## src/rtl/sr32_load_ctrl_pkg.sv

```systemverilog
// Shared types and constants for the 32-bit shift-register load controller.
package sr32_ctrl_pkg;

  // Default chain length in bits.
  localparam int SR_WIDTH = 32;

  // Bit-count register width: must hold the value SR_WIDTH itself.
  localparam int CNT_W = $clog2(SR_WIDTH + 1);

  // Latch-hold counter width (LATCH_CYCLES is 1..15).
  localparam int LCNT_W = 4;

  typedef enum logic [1:0] {
    IDLE  = 2'd0,
    SHIFT = 2'd1,
    LATCH = 2'd2,
    DONE  = 2'd3
  } state_t;

endpackage

```

## src/rtl/sr32_load_ctrl_if.sv

```systemverilog
// Host-side word handshake plus the serial chain control lines.
//
// Handshake: a word transfers on a rising clk edge when valid=1, ready=1
// and clear=0. ready is a pure state decode, so it never depends on valid
// in the same cycle. valid may rise or fall at any time, and data is
// sampled only on the transfer edge.
interface sr32_load_ctrl_if
  import sr32_ctrl_pkg::*;
#(
  parameter int WIDTH = SR_WIDTH
);
  logic [WIDTH-1:0] data;
  logic             valid;
  logic             ready;
  logic             clear;
  logic             sr_d;
  logic             sr_shift;
  logic             sr_clr;
  logic             latch;
  logic             done;
  logic             busy;

  // Host / register-interface side.
  modport master (
    output data, valid, clear,
    input  ready, sr_d, sr_shift, sr_clr, latch, done, busy
  );

  // Controller side.
  modport slave (
    input  data, valid, clear,
    output ready, sr_d, sr_shift, sr_clr, latch, done, busy
  );
endinterface

```

## src/rtl/sr32_load_ctrl_piso.sv

```systemverilog
// Parallel-in serial-out holding register. It loads a word, shifts it toward
// the emitted end one bit per shift and fills the vacated end with zeros, so
// the serial output is 0 once a word has been fully emitted.
module sr32_piso
  import sr32_ctrl_pkg::*;
#(
  parameter int WIDTH     = SR_WIDTH,
  parameter int MSB_FIRST = 1
) (
  input  logic             clk,
  input  logic             reset,
  input  logic             load,
  input  logic             shift,
  input  logic             clr,
  input  logic [WIDTH-1:0] din,
  output logic             sout
);

  logic [WIDTH-1:0] hold;

  // Holding register: clear beats load, and load beats shift.
  always_ff @(posedge clk or negedge reset) begin
    if (!reset) begin
      hold <= '0;
    end else if (clr) begin
      hold <= '0;
    end else if (load) begin
      hold <= din;
    end else if (shift) begin
      if (MSB_FIRST != 0) hold <= {hold[WIDTH-2:0], 1'b0};
      else                hold <= {1'b0, hold[WIDTH-1:1]};
    end
  end

  assign sout = (MSB_FIRST != 0) ? hold[WIDTH-1] : hold[0];

endmodule

```

## src/rtl/sr32_load_ctrl.sv

```systemverilog
// Loads one parallel word into the serial chain, one bit per cycle, then
// holds the latch strobe and reports completion with a one-cycle done pulse.
// All chain and status outputs come straight from flops.
module sr32_load_ctrl
  import sr32_ctrl_pkg::*;
#(
  parameter int WIDTH        = SR_WIDTH,
  parameter int MSB_FIRST    = 1,
  parameter int LATCH_CYCLES = 1
) (
  input  logic            clk,
  input  logic            reset,
  sr32_load_ctrl_if.slave bus,
  output state_t          state_dbg
);

  localparam int CW = $clog2(WIDTH + 1);

  state_t            state, state_n;
  logic [CW-1:0]     count, count_n;
  logic [LCNT_W-1:0] lcnt, lcnt_n;
  logic              hold_load, hold_shift, hold_clr;
  logic              clear_d;
  logic              ready_q, busy_q, shift_q, clr_q, latch_q, done_q;

  // State and counter registers.
  always_ff @(posedge clk or negedge reset) begin
    if (!reset) begin
      state <= IDLE;
      count <= '0;
      lcnt  <= '0;
    end else begin
      state <= state_n;
      count <= count_n;
      lcnt  <= lcnt_n;
    end
  end

  // Next state, counters and holding-register controls. Clear overrides
  // everything, including an accept in IDLE.
  always_comb begin
    state_n    = state;
    count_n    = count;
    lcnt_n     = lcnt;
    hold_load  = 1'b0;
    hold_shift = 1'b0;
    hold_clr   = 1'b0;
    if (bus.clear) begin
      state_n  = IDLE;
      count_n  = '0;
      lcnt_n   = '0;
      hold_clr = 1'b1;
    end else begin
      case (state)
        IDLE: begin
          if (bus.valid) begin
            hold_load = 1'b1;
            count_n   = CW'(WIDTH);
            state_n   = SHIFT;
          end
        end
        SHIFT: begin
          hold_shift = 1'b1;
          if (count == CW'(1)) begin
            count_n = '0;
            lcnt_n  = LCNT_W'(LATCH_CYCLES);
            state_n = LATCH;
          end else begin
            count_n = count - CW'(1);
          end
        end
        LATCH: begin
          if (lcnt == LCNT_W'(1)) begin
            lcnt_n  = '0;
            state_n = DONE;
          end else begin
            lcnt_n = lcnt - LCNT_W'(1);
          end
        end
        DONE: begin
          state_n = IDLE;
        end
        default: begin
          state_n = IDLE;
        end
      endcase
    end
  end

  // Registered strobes. Each one is a decode of the state being entered, so
  // it lines up exactly with that state. The clear pulse fires only on the
  // rising edge of clear, so a held clear gives a single pulse.
  always_ff @(posedge clk or negedge reset) begin
    if (!reset) begin
      ready_q <= 1'b1;
      busy_q  <= 1'b0;
      shift_q <= 1'b0;
      clr_q   <= 1'b0;
      latch_q <= 1'b0;
      done_q  <= 1'b0;
      clear_d <= 1'b0;
    end else begin
      ready_q <= (state_n == IDLE);
      busy_q  <= (state_n != IDLE);
      shift_q <= (state_n == SHIFT);
      latch_q <= (state_n == LATCH);
      done_q  <= (state_n == DONE);
      clr_q   <= bus.clear & ~clear_d;
      clear_d <= bus.clear;
    end
  end

  sr32_piso #(
    .WIDTH     (WIDTH),
    .MSB_FIRST (MSB_FIRST)
  ) u_piso (
    .clk   (clk),
    .reset (reset),
    .load  (hold_load),
    .shift (hold_shift),
    .clr   (hold_clr),
    .din   (bus.data),
    .sout  (bus.sr_d)
  );

  assign bus.ready    = ready_q;
  assign bus.busy     = busy_q;
  assign bus.sr_shift = shift_q;
  assign bus.sr_clr   = clr_q;
  assign bus.latch    = latch_q;
  assign bus.done     = done_q;
  assign state_dbg    = state;

endmodule

```

## src/flat_wrapper.sv

```systemverilog
// flat-port wrapper written by rule: the top's interface ports become plain ports
module sr32_load_ctrl_flat import sr32_ctrl_pkg::*;
#(
  parameter int WIDTH        = SR_WIDTH,
  parameter int MSB_FIRST    = 1,
  parameter int LATCH_CYCLES = 1
)
  (clk, reset, state_dbg, bus_data, bus_valid, bus_clear, bus_ready, bus_sr_d, bus_sr_shift, bus_sr_clr, bus_latch, bus_done, bus_busy);
  sr32_load_ctrl_if #(.WIDTH(WIDTH)) bus_i ();
  input  logic clk;
  input  logic reset;
  output state_t state_dbg;
  input wire logic [$bits(bus_i.data)-1:0] bus_data;
  input wire logic [$bits(bus_i.valid)-1:0] bus_valid;
  input wire logic [$bits(bus_i.clear)-1:0] bus_clear;
  output wire logic [$bits(bus_i.ready)-1:0] bus_ready;
  output wire logic [$bits(bus_i.sr_d)-1:0] bus_sr_d;
  output wire logic [$bits(bus_i.sr_shift)-1:0] bus_sr_shift;
  output wire logic [$bits(bus_i.sr_clr)-1:0] bus_sr_clr;
  output wire logic [$bits(bus_i.latch)-1:0] bus_latch;
  output wire logic [$bits(bus_i.done)-1:0] bus_done;
  output wire logic [$bits(bus_i.busy)-1:0] bus_busy;
  assign bus_i.data = bus_data;
  assign bus_i.valid = bus_valid;
  assign bus_i.clear = bus_clear;
  assign bus_ready = bus_i.ready;
  assign bus_sr_d = bus_i.sr_d;
  assign bus_sr_shift = bus_i.sr_shift;
  assign bus_sr_clr = bus_i.sr_clr;
  assign bus_latch = bus_i.latch;
  assign bus_done = bus_i.done;
  assign bus_busy = bus_i.busy;
  sr32_load_ctrl #(.WIDTH(WIDTH), .MSB_FIRST(MSB_FIRST), .LATCH_CYCLES(LATCH_CYCLES)) u_core (.clk(clk), .reset(reset), .bus(bus_i), .state_dbg(state_dbg));
endmodule
```

## config.mk

```make
export PLATFORM = asap7
export DESIGN_NAME = sr32_load_ctrl_flat
export DESIGN_NICKNAME = d
export VERILOG_FILES = /design/src/rtl/sr32_load_ctrl_pkg.sv /design/src/rtl/sr32_load_ctrl_if.sv /design/src/rtl/sr32_load_ctrl_piso.sv /design/src/rtl/sr32_load_ctrl.sv /design/src/flat_wrapper.sv
export SDC_FILE = /design/constraint.sdc
export NUM_CORES = 1
export LEC_CHECK = 0
export BUFFER_PORTS_ARGS = -buffer_cell BUFx2_ASAP7_75t_R
export CORE_UTILIZATION = 58
export CORNER = WC
export DETAILED_ROUTE_END_ITERATION = 8
export PLACE_DENSITY = 0.91
export SLEW_MARGIN = 15
export SYNTH_ARGS = -nofsm -noshare
export SYNTH_HDL_FRONTEND = slang
export SYNTH_HIERARCHICAL = 1
export SYNTH_MINIMUM_KEEP_SIZE = 0
export SYNTH_SLANG_ARGS = --single-unit
```

## constraint.sdc

```tcl
# times in ps, capacitances in fF
create_clock -name clk -period 440 [get_ports clk]
set_input_delay 22 -clock clk [delete_from_list [all_inputs] [get_ports clk]]
set_output_delay 22 -clock clk [all_outputs]
set_load 1 [all_outputs]
```

==> results of run 1 <==
-- registers in the layout, indices dropped and copies added, names as in the netlist, 2 cells and up --
| name | cells |
|---|---|
| u_core/u_piso/hold | 32 |
| u_core/lcnt | 4 |
| u_core/count | 6 |
| u_core/state_dbg | 2 |
-- layer usage --
layer / vias up / part of all wire / track usage
M7: - / 0 / 0
M6: 0 / 0 / 0
M5: 0 / 0.046 / 0.0343
M4: 32 / 0.13 / 0.0198
M3: 295 / 0.53 / 0.200
M2: 1629 / 0.30 / 0.214
M1: 1162 / - / -
-- cells in the mapped netlist --
cell type / number
OA21x2: 7
AOI21x1: 3
BUFx6f: 5
AND5x1: 1
AO21x1: 21
OR4x1: 2
OR5x1: 1
NAND2x1: 24
DFFASRHQNx1: 51
OAI21x1: 3
AO22x2: 14
AND4x1: 2
TIEHIx1: 2
OA211x2: 21
NOR2x1: 18
AND2x2: 6
AO221x1: 2
BUFx2: 8
BUFx4f: 1
XNOR2x2: 2
AO21x2: 16
AND4x2: 2
AND3x1: 6
INVx4: 1
AO32x1: 2
BUFx3: 6
NOR3x1: 1
OR3x1: 2
INVx1: 32
INVx2: 2
BUFx12f: 3
-- per-stage QoR --
| stage | utilization | hold slack (ps) | std cells | setup slack [ps] |
|---|---|---|---|---|
| after floorplan | - | -20.8 | 316 | 48.4 |
| after global placement | 0.677 | 44.8 | 407 | 47.0 |
| after detailed placement | 0.677 | 45.8 | 407 | 40.4 |
| after CTS | 0.763 | 2.16 | 484 | 32.5 |
| after global routing | 0.764 | 0.892 | 485 | 13.0 |
| final | 0.764 | 3.65 | 485 | 24.0 |
-- area by class of cell --
class | instances | area (um^2)
sequential | 51 | 19.3
multi-input combinational | 156 | 16.2
fill | 288 | 15.8
timing repair buffer | 124 | 9.35
tie | 51 | 2.23
tap | 60 | 1.75
inverter | 35 | 1.60
clock buffer | 7 | 0.612
clock inverter | 1 | 0.102
-- report_power, final --
part	leakage (nW)	internal [mW]	switching (mW)
sequential	101	0.0854	0.00734
combinational	412	0.0404	0.0374
clock	10.7	0.0182	0.0337
total	524	0.144	0.0785
-- what timing repair did --
item                                    CTS  global route
hold buffers                             69             1
endpoints found under the setup margin    0             0
endpoints found under the hold margin    53             1
-- cells in the final DEF (no fill, tap or decap), drive strengths merged --
| cell | n |
|---|---|
| OA211 | 21 |
| AND3 | 6 |
| AO32 | 2 |
| NAND2 | 24 |
| OA21 | 7 |
| AO21 | 37 |
| AND5 | 1 |
| AOI21 | 3 |
| TIEHI | 51 |
| DFFASRHQN | 51 |
| NOR3 | 1 |
| OAI21 | 3 |
| AO22 | 14 |
| INV | 36 |
| AND4 | 4 |
| OR5 | 1 |
| NOR2 | 18 |
| XNOR2 | 2 |
| AO221 | 2 |
| BUF | 131 |
| OR4 | 2 |
| OR3 | 2 |
| AND2 | 6 |
-- cells by family after synthesis --
group | after synthesis | share of synthesized area
AO/OA/AOI/OAI | 89 | 0.248
AND/OR/NAND/NOR | 65 | 0.149
buffers and inverters | 58 | 0.109
flip-flops | 51 | 0.484
XOR/XNOR | 2 | 0.00804
other | 2 | 0.00219
-- path summary, 6_finish.rpt --
| check | from | to | slack [ps] | cells past startpoint |
|---|---|---|---|---|
| setup / recovery | u_core/state_dbg[1] | u_core/u_piso/hold[18] | 24 | 3 |
| hold / removal | bus_clear | u_core/bus.ready | 4 | 4 |
| setup reg to reg | u_core/state_dbg[1] | u_core/u_piso/hold[18] | 24 | 3 |
| hold reg to reg | u_core/clear_d | u_core/bus.sr_clr | 93 | 1 |
| max in group asynchronous | reset | u_core/bus.ready | 354 | 4 |
| min in group asynchronous | reset | u_core/u_piso/hold[7] | 9 | 4 |
-- critical path, stage by stage, from the launching register on --
cell and delay, ps:
DFFASRHQNx1 132, AND4x2 81, AND2x2 104, AO22x2 69
==> impl_metrics.json, run 1 <==
{
  "status": "finished, final reports clean",
  "finalSetupViolations": 0,
  "finalCritPeriodShare": 0.946,
  "wl_m3_um": 431,
  "cts.sinks": 51,
  "maxSlewViolCount": 0,
  "cts_root_buf": "BUFx2",
  "track_usage": 0.0959,
  "die_x_um": 10.3,
  "cts_buffer_depth": 2,
  "drt-initial-drc-count": 49,
  "setup_tns_ps": 0,
  "critPathRequiredTime_ps": 499,
  "syn_to_final_growth_pct": 28.1,
  "fmax_mhz": 2400,
  "drc": 0,
  "wl_m4_um": 105,
  "clk_pin_slew_worst_paths_ps": 68,
  "relSlewSlack": 0.474,
  "ys.warnings.count": 34,
  "ios": 45,
  "grt_pass1_vias": 2823,
  "hold_class": "in -> reg",
  "cts_resized": 0,
  "hpwl_um": 499,
  "io_buffer_count": 44,
  "p_total_mw": 0.223,
  "cts_tree": "built",
  "h-tree-depth": 2,
  "critical_path.max_fanout": 31,
  "fin_crit_ps": 416,
  "finalHoldViolCount": 0,
  "peakVddDrop_v": 0.00201,
  "synth_top_area_frac": 0.484,
  "p_leak_nw": 524,
  "wirelength_um": 819,
  "crit_type": "reg -> reg",
  "antenna_left": 0,
  "netlist_instances": 267,
  "power_density_nw_per_um2": 4360,
  "grt_max_degree": 36,
  "diodes": 0,
  "nets": 460,
  "maxCapViolations": 0,
  "fp.dieH_um": 10.3,
  "rsz0062_at_grt": "no",
  "endpoint_kind": "flop",
  "ys_ff_latch": 51,
  "drive_above_1_share": 0.478,
  "grt_overflow_total": 0,
  "row_count": 30,
  "die-area_um2": 106,
  "synthesis.area_um2": 39.9,
  "final_area_um2": 51.1,
  "fin_skew_ps": 9.62,
  "yosysUniqueCellTypes": 31,
  "avgViaCountPerCell": 6.43,
  "vias": 3118,
  "cts_buffers": 5,
  "syn_avg_cell_area_um2": 0.150,
  "crit_arrival_ps": 475,
  "yosysSeqAreaShare": 0.484,
  "clk_latency_ps": 85,
  "initial_utilization": 0.597,
  "gp_congestion": 0.531,
  "grt_pass1_wl_mm": 1.35,
  "dpl_cell_area_um2": 45.3,
  "wire_per_inst_um": 1.69,
  "cp-start-kind": "flop",
  "synthTopCellsByArea": "DFFASRHQNx1 (48%), OA211x2 (6.1%), NAND2x1 (5.3%)",
  "cts_setup_buffers": 0,
  "core_area_um2": 66.9,
  "synth_top_area_cell": "DFFASRHQNx1",
  "drtPass1Iterations": 4,
  "m2_length_um": 244,
  "worst_pin_slew_ps": 168
}
Note: power is estimated with default switching activity, not from simulation.
==> run 2, diff against run 1 <==
Settings changed: CORE_MARGIN set to 0.75, CTS_CLUSTER_SIZE set to 40, PLACE_DENSITY 0.91 to 0.92.
==> impl_metrics.json, run 2 (synthesis gave the netlist of run 1 again) <==
{
  "ios": 45,
  "dpl_cell_area_um2": 45.0,
  "fin_crit_ps": 433,
  "rsz0062_at_grt": "yes",
  "cts.sinks": 51,
  "rr_worst_depth": 6,
  "layout_commonest_cell": "BUFx2",
  "drive_above_1_share": 0.490,
  "finalHoldViolCount": 0,
  "initial_utilization": 0.597,
  "top_register": "u_core/u_piso/hold",
  "cp_num_buf_inv": 2,
  "cts_buffer_depth": 2,
  "crit_arrival_ps": 521,
  "setup_ws_ps": 6.79,
  "clk_latency_ps": 87,
  "core_area_um2": 66.9,
  "avgViaCountPerCell": 6.36,
  "p_leak_nw": 529,
  "reg_top3": "u_core/u_piso/hold (32), u_core/count (6), u_core/lcnt (4)",
  "grt_pass1_vias": 2966,
  "row_count": 30,
  "critPathRequiredTime_ps": 528,
  "gp_congestion": 0.533,
  "crit_slowest_cell": "DFFASRHQNx1",
  "grt_max_degree": 46,
  "maxCapViolations": 0,
  "grt_overflow_total": 0,
  "finalCritPeriodShare": 0.985,
  "cts_tree": "built",
  "wirelength_um": 851,
  "endpoint_kind": "flop",
  "fmax_mhz": 2310,
  "drt-initial-drc-count": 76,
  "fp.dieH_um": 9.80,
  "cts_buffers": 5,
  "regArea_um2": 19.3,
  "die-area_um2": 96.0,
  "antenna_left": 0,
  "wire_per_inst_um": 1.72,
  "place_ws_ps": 19.8,
  "die_x_um": 9.80,
  "ff2ff_setup_slack_ps": 7,
  "multi_input_area_um2": 16.2,
  "slowest_delay_ps": 140,
  "status": "finished, final reports clean",
  "layout_common_cells": "BUFx2 (136), DFFASRHQNx1 (51), TIEHIx1 (51)",
  "largest_reg_flops": 32,
  "power_density_nw_per_um2": 4350,
  "peakVddDrop_v": 0.00173,
  "hold_class": "in -> async",
  "crit_type": "reg -> reg",
  "cp-start-kind": "flop",
  "syn_to_final_growth_pct": 29.6,
  "io_buffer_count": 44,
  "worst_pin_slew_ps": 174,
  "clk_pin_slew_worst_paths_ps": 73,
  "hpwl_um": 459,
  "maxSlewViolCount": 0,
  "cp_cell_sequence": "INVx4, AND3x1, BUFx8, NAND2x1, OA211x2, AO21x2",
  "fillers": 298,
  "h-tree-depth": 2,
  "nets": 470,
  "grt_pass1_wl_mm": 1.40,
  "diodes": 0,
  "relSlewSlack": 0.456,
  "critical_path.max_fanout": 45,
  "drc": 0,
  "critPathTopFamily": "flip-flops",
  "vias": 3147,
  "finalSetupViolations": 0,
  "final_area_um2": 51.7,
  "cp_num_cells": 6,
  "track_usage": 0.112,
  "fin_skew_ps": 9.82,
  "drtPass1Iterations": 4,
  "cts_root_buf": "BUFx2"
}
==> run 2: power breakdown <==
group | switching [mW] | internal (mW) | total (mW)
clock network | 0.0345 | 0.0182 | 0.0527
registers | 0.00711 | 0.0854 | 0.0926
logic | 0.0383 | 0.0409 | 0.0796
==> run 2: final cells by class <==
class	count	share of cell area
multi-input combinational	156	0.312
sequential	51	0.374
timing repair buffer	134	0.192
inverter	35	0.0310
clock inverter	1	0.00197
clock buffer	7	0.0118
tap	60	0.0338
tie	51	0.0431
==> run 2: timing repair <==
| item | in CTS | in global routing |
|---|---|---|
| hold buffers | 71 | 8 |
| hold endpoints to repair | 62 | 8 |
| setup endpoints to repair | 0 | 19 |
| setup buffers | 0 | 3 |
| gates resized for setup | 0 | 1 |
==> run 2: path summary, 6_finish.rpt <==
path / start / to
worst max-delay path: u_core/state_dbg[0] / u_core/u_piso/hold[21]
worst min-delay path: reset / u_core/u_piso/hold[16]
worst max register to register: u_core/state_dbg[0] / u_core/u_piso/hold[21]
min in group clk: bus_data[28] / u_core/u_piso/hold[28]
max in group asynchronous: reset / u_core/bus.ready
worst min register to register: u_core/clear_d / u_core/bus.sr_clr
==> run 2: metrics by stage <==
step	hold WS (ps)	utilization	power [mW]	cells	TNS, ps
floorplan	-20.8	-	0.154	316	0
global placement	58.5	0.673	0.161	405	0
detailed placement	59.4	0.673	0.162	405	0
CTS	0.157	0.761	0.220	484	0
global route	0.0484	0.773	0.232	495	-14.2
finish	1.67	0.773	0.225	495	0
==> run 2: per-layer routing <==
layer	vias up	track usage	wire length [um]
M1	1182	-	-
M2	1650	0.240	249
M3	289	0.250	475
M4	26	0.0210	105
M5	0	0.0294	20
M6	0	0	0
M7	-	0	0
==> run 2: worst reg2reg max path, delay by kind of cell, from the launching register on <==
kind                   cells  stage delay [ps]
buffers and inverters      2              109
DFF                        1              140
AOI/OAI and AO/OA          2              100
and+or+nand+nor            2               87
==> run 3, diff against run 2 <==
Settings changed: PLACE_DENSITY 0.92 to 0.83.
==> impl_metrics.json, run 3 (synthesis gave the netlist of run 1 again) <==
{
  "finalHoldViolCount": 0,
  "syn_to_final_growth_pct": 28.5,
  "wirelength_um": 762,
  "finalSetupViolations": 0,
  "wire_per_inst_um": 1.56,
  "antenna_left": 0,
  "hold_class": "in -> reg",
  "fp.dieH_um": 9.80,
  "grt_max_degree": 32,
  "finalCritPeriodShare": 0.962,
  "rsz0062_at_grt": "no",
  "cts_buffers": 5,
  "drive_above_1_share": 0.484,
  "crit_arrival_ps": 506,
  "status": "finished, final reports clean",
  "rr_worst_depth": 6,
  "h-tree-depth": 2,
  "maxCapViolations": 0,
  "fin_skew_ps": 9.48,
  "hpwl_um": 489,
  "grt_overflow_total": 0,
  "reg2reg_to": "u_core/u_piso/hold[3]",
  "endpoint": "u_core/u_piso/hold[3]",
  "critical_path.max_fanout": 23,
  "timing.rr.start": "u_core/state_dbg[0]",
  "avgViaCountPerCell": 6.26,
  "cts_resized": 0,
  "track_usage": 0.101,
  "diodes": 0,
  "ios": 45,
  "cts.sinks": 51,
  "fmax_mhz": 2360,
  "fin_crit_ps": 423,
  "grt_pass1_wl_mm": 1.28,
  "p_leak_nw": 523,
  "vias": 3065,
  "cts_buffer_depth": 2,
  "critPathRequiredTime_ps": 522,
  "cts_setup_buffers": 0,
  "core_area_um2": 66.9,
  "peakVddDrop_v": 0.00128,
  "ff2ff_setup_slack_ps": 17,
  "gp_congestion": 0.532,
  "relSlewSlack": 0.461,
  "drc": 0,
  "worst_pin_slew_ps": 172,
  "crit_type": "reg -> reg",
  "endpoint_kind": "flop",
  "drt-initial-drc-count": 57,
  "setup_tns_ps": 0,
  "clk_latency_ps": 85,
  "cts_tree": "built",
  "critPathLaunch": "u_core/state_dbg[0]",
  "top_register": "u_core/u_piso/hold",
  "fin_util": 0.767,
  "io_buffer_count": 44,
  "drtPass1Iterations": 4,
  "clk_pin_slew_worst_paths_ps": 67,
  "largest_reg_flops": 32,
  "power_density_nw_per_um2": 4320,
  "grt_pass1_vias": 2944,
  "layout_common_cells": "BUFx2 (132), DFFASRHQNx1 (51), TIEHIx1 (51)",
  "reg_top3": "u_core/u_piso/hold (32), u_core/count (6), u_core/lcnt (4)",
  "initial_utilization": 0.597,
  "row_count": 30,
  "p_total_mw": 0.221,
  "fillers": 298,
  "die-area_um2": 96.0,
  "cp-start-kind": "flop",
  "nets": 465,
  "maxSlewViolCount": 0,
  "layout_commonest_cell": "BUFx2",
  "cts_root_buf": "BUFx2",
  "postCtsHoldBufs": 72,
  "die_x_um": 9.80
}
[run 3: cell types whose count changed in the layout (fill, tap and decap cells not counted), sizes merged]
cell  delta
BUF      -4
INV      -1
[run 3: metal layers]
| layer | wire length, um | global-route usage | vias up |
|---|---|---|---|
| M7 | 0 | 0 | - |
| M6 | 0 | 0 | 0 |
| M5 | 20 | 0.0272 | 0 |
| M4 | 77 | 0.0218 | 30 |
| M3 | 413 | 0.225 | 210 |
| M2 | 250 | 0.216 | 1653 |
| M1 | - | - | 1172 |
[run 3: power by group]
group / switching (mW) / total, mW / internal, mW
Sequential: 0.00667 / 0.0922 / 0.0854
Combinational: 0.0371 / 0.0777 / 0.0402
Clock: 0.0315 / 0.0516 / 0.0201
Total: 0.0753 / 0.221 / 0.146
[run 3: worst min path at each step]
stage / startpoint / endpoint / slack [ps] / depth (start not counted)
floorplan: reset / u_core/bus.ready / -21 / 0
global placement: bus_data[26] / u_core/u_piso/hold[26] / 58 / 2
detailed placement: bus_data[28] / u_core/u_piso/hold[28] / 59 / 2
CTS: bus_valid / u_core/count[1] / 0.4 / 4
global route: bus_data[28] / u_core/u_piso/hold[28] / 0.5 / 4
finish: bus_data[28] / u_core/u_piso/hold[28] / 6 / 4
[run 3: layout make-up]
class | instances | area (um^2) | area share
clock buffer | 8 | 0.714 | 0.0139
multi-input combinational | 156 | 16.2 | 0.315
sequential | 51 | 19.3 | 0.377
tap | 60 | 1.75 | 0.0341
tie | 51 | 2.23 | 0.0435
timing repair buffer | 129 | 9.52 | 0.186
inverter | 35 | 1.60 | 0.0313
[run 3: worst max-delay path, stage by stage (launching register included)]
cell and delay, ps:
DFFASRHQNx1 128, INVx4 33, AND3x1 59, BUFx3 74, NAND2x1 24, OA211x2 60
AO21x2 40
[run 3: stage by stage]
stage	std cells	hold WS [ps]	area (um^2)	worst slack, ps
4_1_cts	488	0.390	51.2	20.7
5_1_grt	490	0.521	51.3	4.70
2_1_floorplan	316	-20.8	42.1	48.4
6_report	490	6.17	51.3	16.5
3_5_place_dp	408	58.5	45.2	31.4
3_3_place_gp	408	58.1	45.2	40.0
